File: src/rtl/muldiv_ab_if.sv
`default_nettype none
// ============================================================================
// Interface : muldiv_ab_if
// Brief     : Operand, handshake and result bundle between the 8051
//             decoder/ALU (master) and the MUL AB / DIV AB unit (slave).
// Revision  : 1.0 - initial release
// ============================================================================
interface muldiv_ab_if #(
    parameter int WIDTH = 8
) ();
    // request side
    logic             start;
    logic             op;
    logic [WIDTH-1:0] acc_in;
    logic [WIDTH-1:0] b_in;

    // result side
    logic             busy;
    logic             done;
    logic             wr_acc;
    logic             wr_b;
    logic [WIDTH-1:0] acc_out;
    logic [WIDTH-1:0] b_out;
    logic             ov;
    logic             cy;

    modport master (
        output start, op, acc_in, b_in,
        input  busy, done, wr_acc, wr_b, acc_out, b_out, ov, cy
    );

    modport slave (
        input  start, op, acc_in, b_in,
        output busy, done, wr_acc, wr_b, acc_out, b_out, ov, cy
    );
endinterface
`default_nettype wire

File: src/rtl/muldiv_ab.sv
`default_nettype none
// ============================================================================
// Module   : muldiv_ab
// Brief    : Sequential MUL AB / DIV AB execution unit for the 8051 core.
//            Shift-add multiply (LSB first) and restoring divide, one
//            iteration per clock; results land in ACC/B via one-cycle
//            write strobes together with the OV/CY flag values.
// Options  : MULDIV_FAST_MUL_EN - MUL retires two multiplier bits per
//            iteration (radix-4 partial products); DIV is unaffected.
// Revision : 1.0 - initial release
// ============================================================================
module muldiv_ab #(
    parameter int WIDTH = 8
) (
    input  wire logic  clock,
    input  wire logic  reset,
    muldiv_ab_if.slave mdu
);

    // ------------------------------------------------------------------------
    // Constants
    // ------------------------------------------------------------------------
    localparam int CW = $clog2(WIDTH + 1);

`ifdef MULDIV_FAST_MUL_EN
    localparam int c_MUL_STEP = 2;
`else
    localparam int c_MUL_STEP = 1;
`endif

    localparam logic [CW-1:0] c_MUL_ITER = CW'(WIDTH / c_MUL_STEP);
    localparam logic [CW-1:0] c_DIV_ITER = CW'(WIDTH);

    localparam logic [1:0] S_IDLE = 2'd0;
    localparam logic [1:0] S_CALC = 2'd1;
    localparam logic [1:0] S_DONE = 2'd2;

    // ------------------------------------------------------------------------
    // State and working registers
    // ------------------------------------------------------------------------
    logic [1:0]         state_q,   state_d;
    logic [CW-1:0]      cnt_q,     cnt_d;
    logic               op_q,      op_d;
    // multiplier (shifted right each MUL iteration) or divisor (static)
    logic [WIDTH-1:0]   opb_q,     opb_d;
    // multiplicand, pre-shifted to the weight of the current multiplier bit
    logic [2*WIDTH-1:0] mcand_q,   mcand_d;
    logic [2*WIDTH-1:0] prod_q,    prod_d;
    // partial remainder is always below the divisor, so WIDTH bits hold it;
    // the WIDTH+1-bit working value exists only after the shift
    logic [WIDTH-1:0]   rem_q,     rem_d;
    logic [WIDTH-1:0]   quo_q,     quo_d;
    logic [WIDTH-1:0]   acc_out_q, acc_out_d;
    logic [WIDTH-1:0]   b_out_q,   b_out_d;
    logic               ov_q,      ov_d;

    // ------------------------------------------------------------------------
    // Combinational helpers
    // ------------------------------------------------------------------------
    logic               w_div_zero;
    logic [CW-1:0]      w_limit;
    logic               w_calc_last;
    logic [2*WIDTH-1:0] w_pp;
    logic [WIDTH:0]     w_rem_sh;
    logic [WIDTH+1:0]   w_diff;
    logic [WIDTH-1:0]   w_div_rem;
    logic [WIDTH-1:0]   w_div_quo;
    logic               w_busy;
    logic               w_done;

    assign w_div_zero  = mdu.op && (mdu.b_in == '0);
    assign w_limit     = op_q ? c_DIV_ITER : c_MUL_ITER;
    // counter == limit is the extra CALC cycle that publishes the result
    assign w_calc_last = (cnt_q == w_limit);

    // Restoring divide step: shift {R,Q} left, trial-subtract the divisor,
    // keep the difference and set the quotient bit when it is non-negative.
    assign w_rem_sh  = {rem_q, quo_q[WIDTH-1]};
    assign w_diff    = {1'b0, w_rem_sh} - {2'b00, opb_q};
    assign w_div_rem = w_diff[WIDTH+1] ? w_rem_sh[WIDTH-1:0] : w_diff[WIDTH-1:0];
    assign w_div_quo = {quo_q[WIDTH-2:0], ~w_diff[WIDTH+1]};

    // Partial product for the multiplier bit(s) currently at opb_q's LSB end
    always_comb begin
        w_pp = '0;
`ifdef MULDIV_FAST_MUL_EN
        case (opb_q[1:0])
            2'd1:    w_pp = mcand_q;
            2'd2:    w_pp = mcand_q << 1;
            2'd3:    w_pp = mcand_q + (mcand_q << 1);
            default: w_pp = '0;
        endcase
`else
        if (opb_q[0]) begin
            w_pp = mcand_q;
        end
`endif
    end

    // ------------------------------------------------------------------------
    // FSM
    // ------------------------------------------------------------------------
    // State register
    always_ff @(posedge clock or negedge reset) begin
        if (!reset) begin
            state_q <= S_IDLE;
        end else begin
            state_q <= state_d;
        end
    end

    // Next-state logic; divide by zero skips the iteration phase entirely
    always_comb begin
        state_d = state_q;
        case (state_q)
            S_IDLE: begin
                if (mdu.start) begin
                    state_d = w_div_zero ? S_DONE : S_CALC;
                end
            end
            S_CALC: begin
                if (w_calc_last) begin
                    state_d = S_DONE;
                end
            end
            S_DONE:  state_d = S_IDLE;
            default: state_d = S_IDLE;
        endcase
    end

    // Status outputs decoded from the state
    always_comb begin
        w_busy = 1'b0;
        w_done = 1'b0;
        case (state_q)
            S_CALC:  w_busy = 1'b1;
            S_DONE: begin
                w_busy = 1'b1;
                w_done = 1'b1;
            end
            default: ;
        endcase
    end

    // ------------------------------------------------------------------------
    // Datapath
    // ------------------------------------------------------------------------
    // Operand capture, per-iteration MUL/DIV step and result publication
    always_comb begin
        cnt_d     = cnt_q;
        op_d      = op_q;
        opb_d     = opb_q;
        mcand_d   = mcand_q;
        prod_d    = prod_q;
        rem_d     = rem_q;
        quo_d     = quo_q;
        acc_out_d = acc_out_q;
        b_out_d   = b_out_q;
        ov_d      = ov_q;

        case (state_q)
            S_IDLE: begin
                if (mdu.start) begin
                    op_d    = mdu.op;
                    opb_d   = mdu.b_in;
                    mcand_d = {{WIDTH{1'b0}}, mdu.acc_in};
                    prod_d  = '0;
                    rem_d   = '0;
                    quo_d   = mdu.acc_in;
                    cnt_d   = '0;
                    if (w_div_zero) begin
                        acc_out_d = mdu.acc_in;
                        b_out_d   = '0;
                        ov_d      = 1'b1;
                    end
                end
            end
            S_CALC: begin
                if (!w_calc_last) begin
                    cnt_d = cnt_q + CW'(1);
                    if (op_q) begin
                        rem_d = w_div_rem;
                        quo_d = w_div_quo;
                    end else begin
                        prod_d  = prod_q + w_pp;
                        mcand_d = mcand_q << c_MUL_STEP;
                        opb_d   = opb_q >> c_MUL_STEP;
                    end
                end else if (op_q) begin
                    acc_out_d = quo_q;
                    b_out_d   = rem_q;
                    ov_d      = 1'b0;
                end else begin
                    acc_out_d = prod_q[WIDTH-1:0];
                    b_out_d   = prod_q[2*WIDTH-1:WIDTH];
                    ov_d      = |prod_q[2*WIDTH-1:WIDTH];
                end
            end
            default: ;
        endcase
    end

    // Datapath registers
    always_ff @(posedge clock or negedge reset) begin
        if (!reset) begin
            cnt_q     <= '0;
            op_q      <= 1'b0;
            opb_q     <= '0;
            mcand_q   <= '0;
            prod_q    <= '0;
            rem_q     <= '0;
            quo_q     <= '0;
            acc_out_q <= '0;
            b_out_q   <= '0;
            ov_q      <= 1'b0;
        end else begin
            cnt_q     <= cnt_d;
            op_q      <= op_d;
            opb_q     <= opb_d;
            mcand_q   <= mcand_d;
            prod_q    <= prod_d;
            rem_q     <= rem_d;
            quo_q     <= quo_d;
            acc_out_q <= acc_out_d;
            b_out_q   <= b_out_d;
            ov_q      <= ov_d;
        end
    end

    // ------------------------------------------------------------------------
    // Outputs
    // ------------------------------------------------------------------------
    assign mdu.busy    = w_busy;
    assign mdu.done    = w_done;
    assign mdu.wr_acc  = w_done;
    assign mdu.wr_b    = w_done;
    assign mdu.acc_out = acc_out_q;
    assign mdu.b_out   = b_out_q;
    assign mdu.ov      = ov_q;
    // MUL AB and DIV AB always clear carry
    assign mdu.cy      = 1'b0;

endmodule
`default_nettype wire

File: src/flat_wrapper.sv
// flat-port wrapper written by rule: the top's interface ports become plain ports
module muldiv_ab_flat 
#(
    parameter int WIDTH = 8
)
  (clock, reset, mdu_start, mdu_op, mdu_acc_in, mdu_b_in, mdu_busy, mdu_done, mdu_wr_acc, mdu_wr_b, mdu_acc_out, mdu_b_out, mdu_ov, mdu_cy);
  muldiv_ab_if #(.WIDTH(WIDTH)) mdu_i ();
  input  wire logic clock;
  input  wire logic reset;
  input wire logic [$bits(mdu_i.start)-1:0] mdu_start;
  input wire logic [$bits(mdu_i.op)-1:0] mdu_op;
  input wire logic [$bits(mdu_i.acc_in)-1:0] mdu_acc_in;
  input wire logic [$bits(mdu_i.b_in)-1:0] mdu_b_in;
  output wire logic [$bits(mdu_i.busy)-1:0] mdu_busy;
  output wire logic [$bits(mdu_i.done)-1:0] mdu_done;
  output wire logic [$bits(mdu_i.wr_acc)-1:0] mdu_wr_acc;
  output wire logic [$bits(mdu_i.wr_b)-1:0] mdu_wr_b;
  output wire logic [$bits(mdu_i.acc_out)-1:0] mdu_acc_out;
  output wire logic [$bits(mdu_i.b_out)-1:0] mdu_b_out;
  output wire logic [$bits(mdu_i.ov)-1:0] mdu_ov;
  output wire logic [$bits(mdu_i.cy)-1:0] mdu_cy;
  assign mdu_i.start = mdu_start;
  assign mdu_i.op = mdu_op;
  assign mdu_i.acc_in = mdu_acc_in;
  assign mdu_i.b_in = mdu_b_in;
  assign mdu_busy = mdu_i.busy;
  assign mdu_done = mdu_i.done;
  assign mdu_wr_acc = mdu_i.wr_acc;
  assign mdu_wr_b = mdu_i.wr_b;
  assign mdu_acc_out = mdu_i.acc_out;
  assign mdu_b_out = mdu_i.b_out;
  assign mdu_ov = mdu_i.ov;
  assign mdu_cy = mdu_i.cy;
  muldiv_ab #(.WIDTH(WIDTH)) u_core (.clock(clock), .reset(reset), .mdu(mdu_i));
endmodule
File: config.mk
export PLATFORM = asap7
export DESIGN_NAME = muldiv_ab_flat
export DESIGN_NICKNAME = d
export VERILOG_FILES = /design/src/rtl/muldiv_ab_if.sv /design/src/rtl/muldiv_ab.sv /design/src/flat_wrapper.sv
export SDC_FILE = /design/constraint.sdc
export NUM_CORES = 1
export LEC_CHECK = 0
export BUFFER_PORTS_ARGS = -buffer_cell BUFx2_ASAP7_75t_R
export CAP_MARGIN = 10
export CORE_AREA = 1 1 17.9 18.1
export CORNER = TC
export CTS_CLUSTER_DIAMETER = 50
export DETAILED_ROUTE_END_ITERATION = 8
export DIE_AREA = 0 0 18.9 19.1
export GPL_TIMING_DRIVEN = 0
export PLACE_DENSITY = 0.48
export SETUP_SLACK_MARGIN = 20.0
export SYNTH_ARGS = -nofsm -noshare
export SYNTH_HDL_FRONTEND = slang
export SYNTH_SLANG_ARGS = --single-unit
File: constraint.sdc
# times in ps, capacitances in fF
create_clock -name clock -period 570 [get_ports clock]
set_clock_uncertainty 5 [all_clocks]
set_input_delay 114 -clock clock [delete_from_list [all_inputs] [get_ports clock]]
set_output_delay 114 -clock clock [all_outputs]
set_load 10 [all_outputs]
==> run_results.csv, run 1 <==
group,metric,value,unit
status,status,"finished, final reports clean",
power,switching_share,47.57,%
final_layout,antennaDiodeCount,0,
global_route,grt_util_m3,13.69,%
global_route,busiest_layer,"M2",
final_layout,final_area,95.98,sq um
clocking,postCtsResizedCells,0,
critical_path,cp-start-kind,"register",
timing,slew_viol_final,0,
critical_path,cpMaxStageDelayCell,"DFFASRHQNx1",
synth,syn-instance-count,612,
timing,fmax,1949,MHz
synth,seq_area_frac_synth,36.13,%
floorplanning,initial_utilization,29.29,%
timing,hold_viol_final,0,
clocking,tritoncts,"built",
critical_path,path_max_fanout,10,
routing,dr.pass1.iters,4,
timing,setup_violations,0,
critical_path,cp-end-kind,"register",
clocking,cts_setup_buffers,0,
clocking,clock-root-buffer,"BUFx4",
critical_path,cp_common_cell,"BUFx4f",
critical_path,crit_type,"reg2reg",
critical_path,crit_chain,"BUFx6f -> BUFx4f -> BUFx4f -> BUFx4f -> NOR2x1 -> FAx1 -> NOR3x1 -> AO221x1 -> AOI22x1 -> AO21x1 -> OAI22x1 -> OR4x1 -> NAND3x1",
critical_path,critPathBufInv,4,
critical_path,arrival,555,ps
power,internal-power,0.7515,mW
global_route,grt_max_degree,43,
synth,synth_seq_cells,80,
synth,yosysUniqueCellTypes,46,
worst_hold_path,min_path_type,"reg2reg",
placement,post-dp-hpwl,1574,um
synth,synth_common_cells,"80 x DFFASRHQNx1, 58 x AO21x1, 58 x INVx1, 39 x BUFx2, 34 x AND2x2",
floorplanning,core,286.6,sq um
routing,vias,6276,
floorplanning,die-area,361.0,sq um
routing,wl_m2,908,um
floorplanning,io_pins,42,
global_route,grtUsagem2,17.52,%
critical_path,crit_required,612,ps
synth,yosys_most_used_dff,"DFFASRHQNx1",
critical_path,crit_start,"u_core.opb_q[0]",
timing,slew_headroom,58.03,%
timing,max_slew.worst_pin.slew,134.3,ps
power,combPwrFrac,68.7,%
routing,dr_wl_m3,986,um
power,p_sw,0.6817,mW
final_layout,drive_gt1_share,33.33,%
power,ir_drop,3332,uV
final_layout,n_fill_cell,1383,
placement,dpl_cell_area,94.43,sq um
timing,fin_crit_sh,90.01,%
power,p_leak,64.99,nW
routing,vias_per_cell,7.189,
floorplanning,die_h,19.10,um
timing,post-route-min-period,513.1,ps
routing,ant_nets,0,
timing,rsz0062_at_grt,"no",
global_route,grt_use_total,6.984,%
synth,yosysTopAreaCell,"DFFASRHQNx1",
power,p_total,1.433,mW
clocking,clk_latency,66,ps
timing,tns,0,ps
clocking,h-tree-depth,3,
global_route,grt_overflow,0,
synth,synth.most_common_cell,"DFFASRHQNx1",
clocking,ctsLongestPathBuffers,2,
routing,wl,2056,um
routing,routed-wl-m4,130,um
job,maxCapViolations,0,
global_route,grtUsagem4,1.473,%
critical_path,cp_num_cells,13,
critical_path,rr_startpoint,"u_core.opb_q[0]",
synth,async_flop_share,100.0,%
power,power_density,14930,nW/um^2
routing,routedWlPerCell,2.355,um
routing,drt_iter0_drc,210,
critical_path,r2r_slack,57,ps
power,seq_power_share,24.2,%
synth,netlist_area,83.94,sq um
final_layout,syn2layout_area_growth,14.35,%
synth,synth.area.top_cells,"DFFASRHQNx1 36%, AO21x1 6.0%, OA211x2 4.0%",
clocking,path_clk_slew,27,ps
global_route,grt_pass1_wl,3190,um
critical_path,cp-endpoint,"u_core.prod_q[12]",
floorplanning,die_x,18.90,um
synth,netlist.area_leader.share,36.13,%
synth,synth_area_per_cell,0.1372,sq um
critical_path,crit_path_max_incr_delay,63,ps
critical_path,reg2reg_depth,13,
clocking,cts_sinks,80,
critical_path,cp_top_family,"compound AO/OA/AOI/OAI gates",
global_route,grt_pass1_vias,5735,
final_layout,finalNetCount,766,
synth,ys.warnings.count,1,
clocking,numCtsBuffers,9,
floorplanning,rows,63,
critical_path,r2r-end,"u_core.prod_q[12]",
placement,place.gp.congestion,0.5629,
power,p_clk_share,7.1,%
routing,drc_errors,0,
clocking,cts_hold_buf,0,
placement,io_buffers,40,
[worst min path at each step]
stage | from | end | slack (ps) | cells past startpoint
2_1_floorplan | u_core.mdu.b_out[7] | u_core.mdu.b_out[7] | 50 | 1
4_1_cts | u_core.mdu.b_out[7] | u_core.mdu.b_out[7] | 52 | 1
3_3_place_gp | u_core.mdu.b_out[7] | u_core.mdu.b_out[7] | 53 | 1
3_5_place_dp | u_core.mdu.b_out[7] | u_core.mdu.b_out[7] | 53 | 1
5_1_grt | u_core.mdu.b_out[7] | u_core.mdu.b_out[7] | 52 | 1
6_report | u_core.mdu.b_out[7] | u_core.mdu.b_out[7] | 51 | 1
[sequential cells by signal, indices dropped and copies added, names as in the netlist]
register and flops:
u_core.mcand_q 16, u_core.prod_q 16, u_core.mdu.acc_out 8, u_core.mdu.b_out 8
u_core.opb_q 8, u_core.quo_q 8, u_core.rem_q 8, u_core.cnt_q 4
u_core.state_q 2, u_core.mdu.ov 1, u_core.op_q 1
[power by group through the flow]
stage | Clock, mW | Combinational, mW | Sequential [mW]
floorplan | 0 | 0.857 | 0.339
global placement | 0 | 0.976 | 0.353
global route | 0.111 | 1.03 | 0.354
finish | 0.102 | 0.984 | 0.347
detailed placement | 0 | 0.984 | 0.354
CTS | 0.105 | 0.987 | 0.348
[cell type report]
class | instances | area [sq um] | share of cell area [%]
buffer | 48 | 3.951 | 4.117
clock buffer | 11 | 1.196 | 1.246
clock inverter | 4 | 0.3499 | 0.3646
inverter | 60 | 2.654 | 2.765
multi-input combinational | 422 | 46.92 | 48.88
sequential | 80 | 30.33 | 31.60
tap | 126 | 3.674 | 3.828
tie | 81 | 3.543 | 3.691
timing repair buffer | 41 | 3.368 | 3.509
[cell families (layout without fill, tap and decap cells)]
kind of cell | after synthesis | after routing | synth area share, %
flip-flops | 80 | 80 | 36.13
adder cells (fa/ha/maj) | 16 | 16 | 2.762
AO/OA/AOI/OAI | 198 | 198 | 27.18
buffers and inverters | 108 | 164 | 7.869
other | 2 | 81 | 0.1042
AND/OR/NAND/NOR | 175 | 175 | 19.56
XOR/XNOR | 33 | 33 | 6.392
[per-stage QoR]
step                      util [%]  hold slack, ps  setup WS [ps]  instances
after CTS                    33.49           51.82          59.53        873
after detailed placement     32.95           52.93          58.41        858
after global routing         33.49           52.49          41.18        873
after global placement       32.79           52.73          64.70        857
final                        33.49           51.10          56.93        873
after floorplan                  -           49.76          109.3        691
[routing by layer]
layer / part of all wire (%) / vias up
M6: 0 / 0
M5: 1.5 / 0
M4: 6.3 / 27
M2: 44 / 3675
M3: 48 / 271
M7: 0 / -
M1: - / 2303
[placed cells by master, fill, tap and decap left out, types with 20 or more instances in the layout]
cell type / synthesis / final
OAI22x1: 20 / 20
NAND2x1: 28 / 28
INVx1: 58 / 58
OR3x1: 20 / 20
DFFASRHQNx1: 80 / 80
OA211x2: 29 / 29
NOR2x1: 29 / 29
BUFx2: 39 / 79
AOI21x1: 26 / 26
TIEHIx1: 1 / 80
AO21x1: 58 / 58
AND2x2: 34 / 34
Note: power is estimated with default switching activity, not from simulation.
==> inputs of run 2 (changes only) <==
--- a/config.mk
+++ b/config.mk
@@ -5,7 +5,7 @@
 export SDC_FILE = /design/constraint.sdc
 export NUM_CORES = 1
 export LEC_CHECK = 0
-export BUFFER_PORTS_ARGS = -buffer_cell BUFx2_ASAP7_75t_R
+export BUFFER_PORTS_ARGS = -buffer_cell BUFx4_ASAP7_75t_R
 export CAP_MARGIN = 10
 export CORE_AREA = 1 1 17.9 18.1
 export CORNER = TC
@@ -13,7 +13,7 @@
 export DETAILED_ROUTE_END_ITERATION = 8
 export DIE_AREA = 0 0 18.9 19.1
 export GPL_TIMING_DRIVEN = 0
-export PLACE_DENSITY = 0.48
+export PLACE_DENSITY = 0.5
 export SETUP_SLACK_MARGIN = 20.0
 export SYNTH_ARGS = -nofsm -noshare
 export SYNTH_HDL_FRONTEND = slang
==> constraint.sdc (replaced) <==
# times in ps, capacitances in fF
create_clock -name clock -period 460 [get_ports clock]
set_clock_uncertainty 5 [all_clocks]
set_input_delay 92 -clock clock [delete_from_list [all_inputs] [get_ports clock]]
set_output_delay 92 -clock clock [all_outputs]
set_load 10 [all_outputs]
==> run 2 against run 1 <==
Critical path depth rose by 1. First-iteration DRC count shrank 38%. Via count increased by 0.91%. Largest power group unchanged. Clock power up 22%. Die area unchanged.
==> run_results.csv, run 2 (synthesis gave the netlist of run 1 again) <==
group,metric,value,unit
global_route,grt_pass1_wl,3123,um
critical_path,r2r_slack,31,ps
critical_path,reg2reg_depth,14,
power,power_density,18720,nW/um^2
timing,post-route-min-period,428.9,ps
final_layout,final_util,34.70,%
floorplanning,die_h,19.10,um
timing,slew_viol_final,0,
floorplanning,die_x,18.90,um
routing,vias_per_cell,7.068,
critical_path,arrival,472,ps
final_layout,seqCellArea,30.33,sq um
floorplanning,io_pins,42,
placement,io_buffers,40,
final_layout,finalNetCount,788,
clocking,h-tree-depth,3,
critical_path,crit_type,"reg2reg",
routing,drt_iter0_drc,130,
critical_path,path_max_fanout,5,
status,status,"finished, final reports clean",
critical_path,cp-end-kind,"register",
routing,wl,2063,um
final_layout,final_area,99.44,sq um
worst_hold_path,min_path_type,"in2async",
global_route,grt_overflow,0,
final_layout,final_cell_mix,"80 x DFFASRHQNx1, 80 x TIEHIx1, 58 x AO21x1",
clocking,numCtsBuffers,9,
timing,max_slew.worst_pin.slew,276.3,ps
placement,place.gp.congestion,0.5575,
clocking,clock-root-buffer,"BUFx4",
routing,routedWlPerCell,2.302,um
final_layout,syn2layout_area_growth,18.46,%
critical_path,cp-start-kind,"register",
floorplanning,die-area,361.0,sq um
floorplanning,rows,63,
timing,setup_violations,0,
routing,drc_errors,0,
global_route,grt_max_degree,81,
placement,post-dp-hpwl,1500,um
placement,dpl_cell_area,95.21,sq um
timing,slew_headroom,13.66,%
clocking,path_clk_slew,27,ps
critical_path,rr_startpoint,"u_core.opb_q[0]",
critical_path,r2r-end,"u_core.prod_q[12]",
clocking,ctsLongestPathBuffers,2,
routing,wl_m2,945,um
routing,ant_nets,0,
floorplanning,initial_utilization,29.29,%
timing,fin_crit_sh,93.25,%
power,ir_drop,3766,uV
final_layout,n_fill_cell,1449,
clocking,tritoncts,"built",
power,p_leak,70.87,nW
routing,routed-wl-m4,108,um
final_layout,antennaDiodeCount,0,
clocking,clk_latency,67,ps
job,maxCapViolations,0,
routing,dr.pass1.iters,4,
floorplanning,core,286.6,sq um
power,p_total,1.862,mW
global_route,grt_use_total,6.922,%
clocking,cts_sinks,80,
final_layout,multi_input_area,47.04,sq um
final_layout,drive_gt1_share,35.71,%
timing,rsz0062_at_grt,"yes",
routing,dr_wl_m3,990,um
global_route,grt_pass1_vias,5568,
final_layout,biggestRegsByFlops,"u_core.mcand_q x16, u_core.prod_q x16",
routing,vias,6333,
clocking,cts_hold_buf,0,
timing,hold_viol_final,0,
timing,fmax,2331,MHz
critical_path,crit_required,503,ps
==> run 2: changes by cell type in the layout (fill, tap and decap cells not counted), moves of 2 or more <==
cell / before / now
BUFx12f: 1 / 4
INVx4: 0 / 2
BUFx6f: 1 / 4
BUFx3: 5 / 22
BUFx4: 9 / 50
BUFx4f: 3 / 0
BUFx2: 79 / 43
==> run 2: how the worst max path moves through the flow <==
stage | to | slack, ps | from
final | u_core.prod_q[12] | 31 | u_core.opb_q[0]
after global routing | u_core.prod_q[14] | 18 | u_core.opb_q[0]
after CTS | u_core.rem_q[1] | 18 | u_core.opb_q[0]
after detailed placement | u_core.prod_q[12] | -25 | u_core.opb_q[0]
after global placement | u_core.prod_q[12] | -27 | u_core.opb_q[0]
after floorplan | u_core.prod_q[12] | 21 | u_core.opb_q[0]
==> run 2: power by group <==
part           internal (mW)  switching, mW  total, mW
Sequential             0.335         0.0967      0.431
Clock                 0.0463         0.0780      0.124
Combinational          0.618          0.688       1.31
==> run 2: repair_timing <==
action	CTS	global route
setup buffers	13	8
cloned	0	2
hold endpoints to repair	0	0
pin swaps	9	13
setup endpoints to repair	10	10
gates resized for setup	9	4
==> run 2: layout make-up <==
cell class	instances	share of cell area, %
Inverter	60	2.713
Timing Repair Buffer	63	6.246
Tap cell	126	3.695
Multi-Input combinational cell	422	47.30
Sequential cell	80	30.50
Tie cell	81	3.563
Clock inverter	4	0.3666
Buffer	48	4.472
Clock buffer	12	1.144
==> run 2: metal layers <==
metal | share of wire (%) | track usage (%)
M7 | 0 | 0
M6 | 0 | 0
M5 | 0.87 | 1.000
M4 | 5.2 | 1.559
M3 | 48 | 13.41
M2 | 46 | 17.69
==> run 2: per-stage QoR <==
step	std cells	setup WS (ps)	setup TNS, ps	hold slack (ps)
after floorplan	691	20.71	0	49.76
after global placement	857	-26.69	-46.84	53.13
after detailed placement	857	-25.49	-44.44	52.95
after CTS	886	18.11	0	42.21
after global routing	896	17.50	0	40.07
final	896	31.05	0	38.02
==> run 2: critical path, stage by stage (launching register included) <==
cell	delay [ps]
DFFASRHQNx1	63
BUFx6f	26
BUFx6f	21
OR3x1	38
INVx2	15
FAx1	19
BUFx3	27
AOI221x1	15
AO221x1	39
AOI22x1	19
AO21x1	30
OAI22x1	35
BUFx3	29
NAND2x1	10
NAND3x1	15
==> inputs of run 3 (changes only) <==
==> constraint.sdc (replaced) <==
# times in ps, capacitances in fF
create_clock -name clock -period 360 [get_ports clock]
set_clock_uncertainty 5 [all_clocks]
set_input_delay 72 -clock clock [delete_from_list [all_inputs] [get_ports clock]]
set_output_delay 72 -clock clock [all_outputs]
set_load 10 [all_outputs]
==> run 3 against run 2 <==
The flow now finishes with violations (negative setup slack). Flip-flop and latch count is the same. Combinational power rose by 34%. Sequential power up 27%. Wire length is 1.4% higher. Worst hold slack got worse by 12 ps. Cell area up 2.8%. Highest routed layer unchanged.
==> run_results.csv, run 3 (synthesis gave the netlist of run 1 again) <==
group,metric,value,unit
power,internal-power,1.337,mW
clocking,path_clk_slew,29,ps
routing,drt_iter0_drc,138,
power,p_clk_share,6.5,%
routing,vias,6342,
routing,ant_nets,0,
worst_hold_path,min_path_cells,2,
routing,wl,2091,um
critical_path,path_max_fanout,5,
critical_path,crit_type,"reg2reg",
clocking,cts_sinks,80,
critical_path,r2r_slack,-59,ps
critical_path,crit_path_max_incr_delay,64,ps
floorplanning,initial_utilization,29.29,%
critical_path,rr_startpoint,"u_core.opb_q[0]",
critical_path,cpMaxStageDelayCell,"DFFASRHQNx1",
power,seq_power_share,22.1,%
status,violations,"negative setup slack",
routing,vias_per_cell,6.931,
clocking,clock-root-buffer,"BUFx4",
timing,slew_viol_final,0,
critical_path,cp-start-kind,"register",
clocking,tritoncts,"built",
critical_path,reg2reg_depth,15,
placement,io_buffers,40,
final_layout,finalNetCount,807,
status,status,"complete, but fails checks",
worst_hold_path,worst_hold_startpoint,"mdu_acc_in[3]",
final_layout,final_cell_mix,"80 x DFFASRHQNx1, 80 x TIEHIx1, 58 x AO21x1",
floorplanning,die_h,19.10,um
global_route,grt_max_degree,81,
global_route,grt_overflow,0,
floorplanning,rows,63,
routing,dr.pass1.iters,4,
global_route,grt_use_total,6.989,%
floorplanning,die_x,18.90,um
final_layout,drive_gt1_share,38.15,%
timing,fmax,2388,MHz
timing,rsz0062_at_grt,"yes",
critical_path,critPathBufInv,6,
critical_path,cp-end-kind,"register",
power,power_density,24160,nW/um^2
critical_path,cp_top_family,"buffers and inverters",
global_route,grt_pass1_vias,5635,
final_layout,antennaDiodeCount,0,
clocking,ctsLongestPathBuffers,2,
final_layout,biggestRegsByFlops,"u_core.mcand_q x16, u_core.prod_q x16",
power,switching_share,45.87,%
timing,fin_crit_sh,116.3,%
timing,max_slew.worst_pin.slew,225.6,ps
timing,fin_ws,-58.82,ps
worst_hold_path,min_path_type,"in2reg",
routing,routedWlPerCell,2.285,um
critical_path,arrival,476,ps
timing,hold_viol_final,0,
critical_path,crit_chain,"BUFx6f -> BUFx12f -> BUFx12f -> BUFx12f -> NOR2x2 -> FAx1 -> BUFx3 -> AOI221x1 -> AO221x1 -> AOI22x1 -> AO21x1 -> OAI22x1 -> BUFx3 -> NOR3x1 -> OR3x1",
power,combPwrFrac,71.3,%
power,p_leak,75.16,nW
power,p_sw,1.133,mW
floorplanning,core,286.6,sq um
global_route,grt_pass1_wl,3152,um
final_layout,multi_input_area,47.47,sq um
power,ir_drop,5316,uV
final_layout,seqCellArea,30.33,sq um
timing,post-route-min-period,418.8,ps
placement,place.gp.congestion,0.5548,
final_layout,n_fill_cell,1445,
power,p_total,2.471,mW
floorplanning,die-area,361.0,sq um
clocking,h-tree-depth,3,
worst_hold_path,whs_endpoint,"u_core.quo_q[3]",
clocking,clk_latency,67,ps
timing,tns,-547.6,ps
timing,setup_violations,14,
critical_path,r2r-end,"u_core.prod_q[14]",
critical_path,crit_required,417,ps
timing,hold_ws,25.88,ps
placement,post-dp-hpwl,1510,um
floorplanning,io_pins,42,
routing,drc_errors,0,
timing,slew_headroom,29.49,%
critical_path,cp_common_cell,"BUFx12f",
placement,dp_slack,-97.18,ps
clocking,numCtsBuffers,9,
final_layout,syn2layout_area_growth,21.82,%
job,maxCapViolations,0,
## run 3: routing by layer
metal / share of wire [%] / wire (um) / track usage [%]
M7: 0 / 0 / 0
M4: 5.4 / 112 / 1.731
M3: 48 / 1003 / 13.65
M2: 46 / 955 / 17.73
M5: 0.96 / 20 / 0.8412
M6: 0 / 0 / 0
## run 3: worst max path at each step
stage | slack (ps) | start | depth (start not counted) | endpoint
2_1_floorplan | -61 | u_core.opb_q[0] | 13 | u_core.prod_q[12]
3_3_place_gp | -96 | u_core.opb_q[0] | 13 | u_core.prod_q[12]
3_5_place_dp | -97 | u_core.opb_q[0] | 13 | u_core.prod_q[12]
4_1_cts | -62 | u_core.opb_q[0] | 13 | u_core.prod_q[10]
5_1_grt | -73 | u_core.opb_q[0] | 15 | u_core.prod_q[14]
6_report | -59 | u_core.opb_q[0] | 15 | u_core.prod_q[14]
## run 3: cell type report
cell class                 instances  share of cell area, %
clock buffer                      10                 0.9696
buffer                            48                  4.477
clock inverter                     6                 0.5276
tap                              126                  3.593
timing repair buffer              82                  8.142
sequential                        80                  29.66
inverter                          60                  2.738
tie                               81                  3.465
multi-input combinational        422                  46.43
## run 3: worst reg2reg max path: stages, from the launching register on
cell	delay [ps]
DFFASRHQNx1	64
BUFx6f	26
BUFx12f	22
BUFx12f	16
BUFx12f	16
NOR2x2	12
FAx1	22
BUFx3	27
AOI221x1	16
AO221x1	39
AOI22x1	17
AO21x1	30
OAI22x1	32
BUFx3	30
NOR3x1	12
OR3x1	29
## run 3: per-stage QoR
step	utilization [%]	cells	instance area (sq um)
5_1_grt	35.68	915	102.3
3_5_place_dp	33.51	857	96.02
3_3_place_gp	33.51	857	96.02
2_1_floorplan	-	691	88.27
4_1_cts	35.01	900	100.3
6_report	35.68	915	102.3
## run 3: power by group through the flow
stage               Combinational [mW]  Clock (mW)  Sequential (mW)
floorplan                         1.39           0            0.539
global placement                  1.60           0            0.561
detailed placement                1.60           0            0.561
CTS                               1.70       0.166            0.549
global route                      1.84       0.173            0.556
finish                            1.76       0.162            0.547
## run 3: what timing repair did
item,CTS,global route
hold buffers,0,0
cloned,1,1
pin swaps,32,25
resized for setup,17,14
endpoints found under the setup margin,41,44
setup buffers,26,14
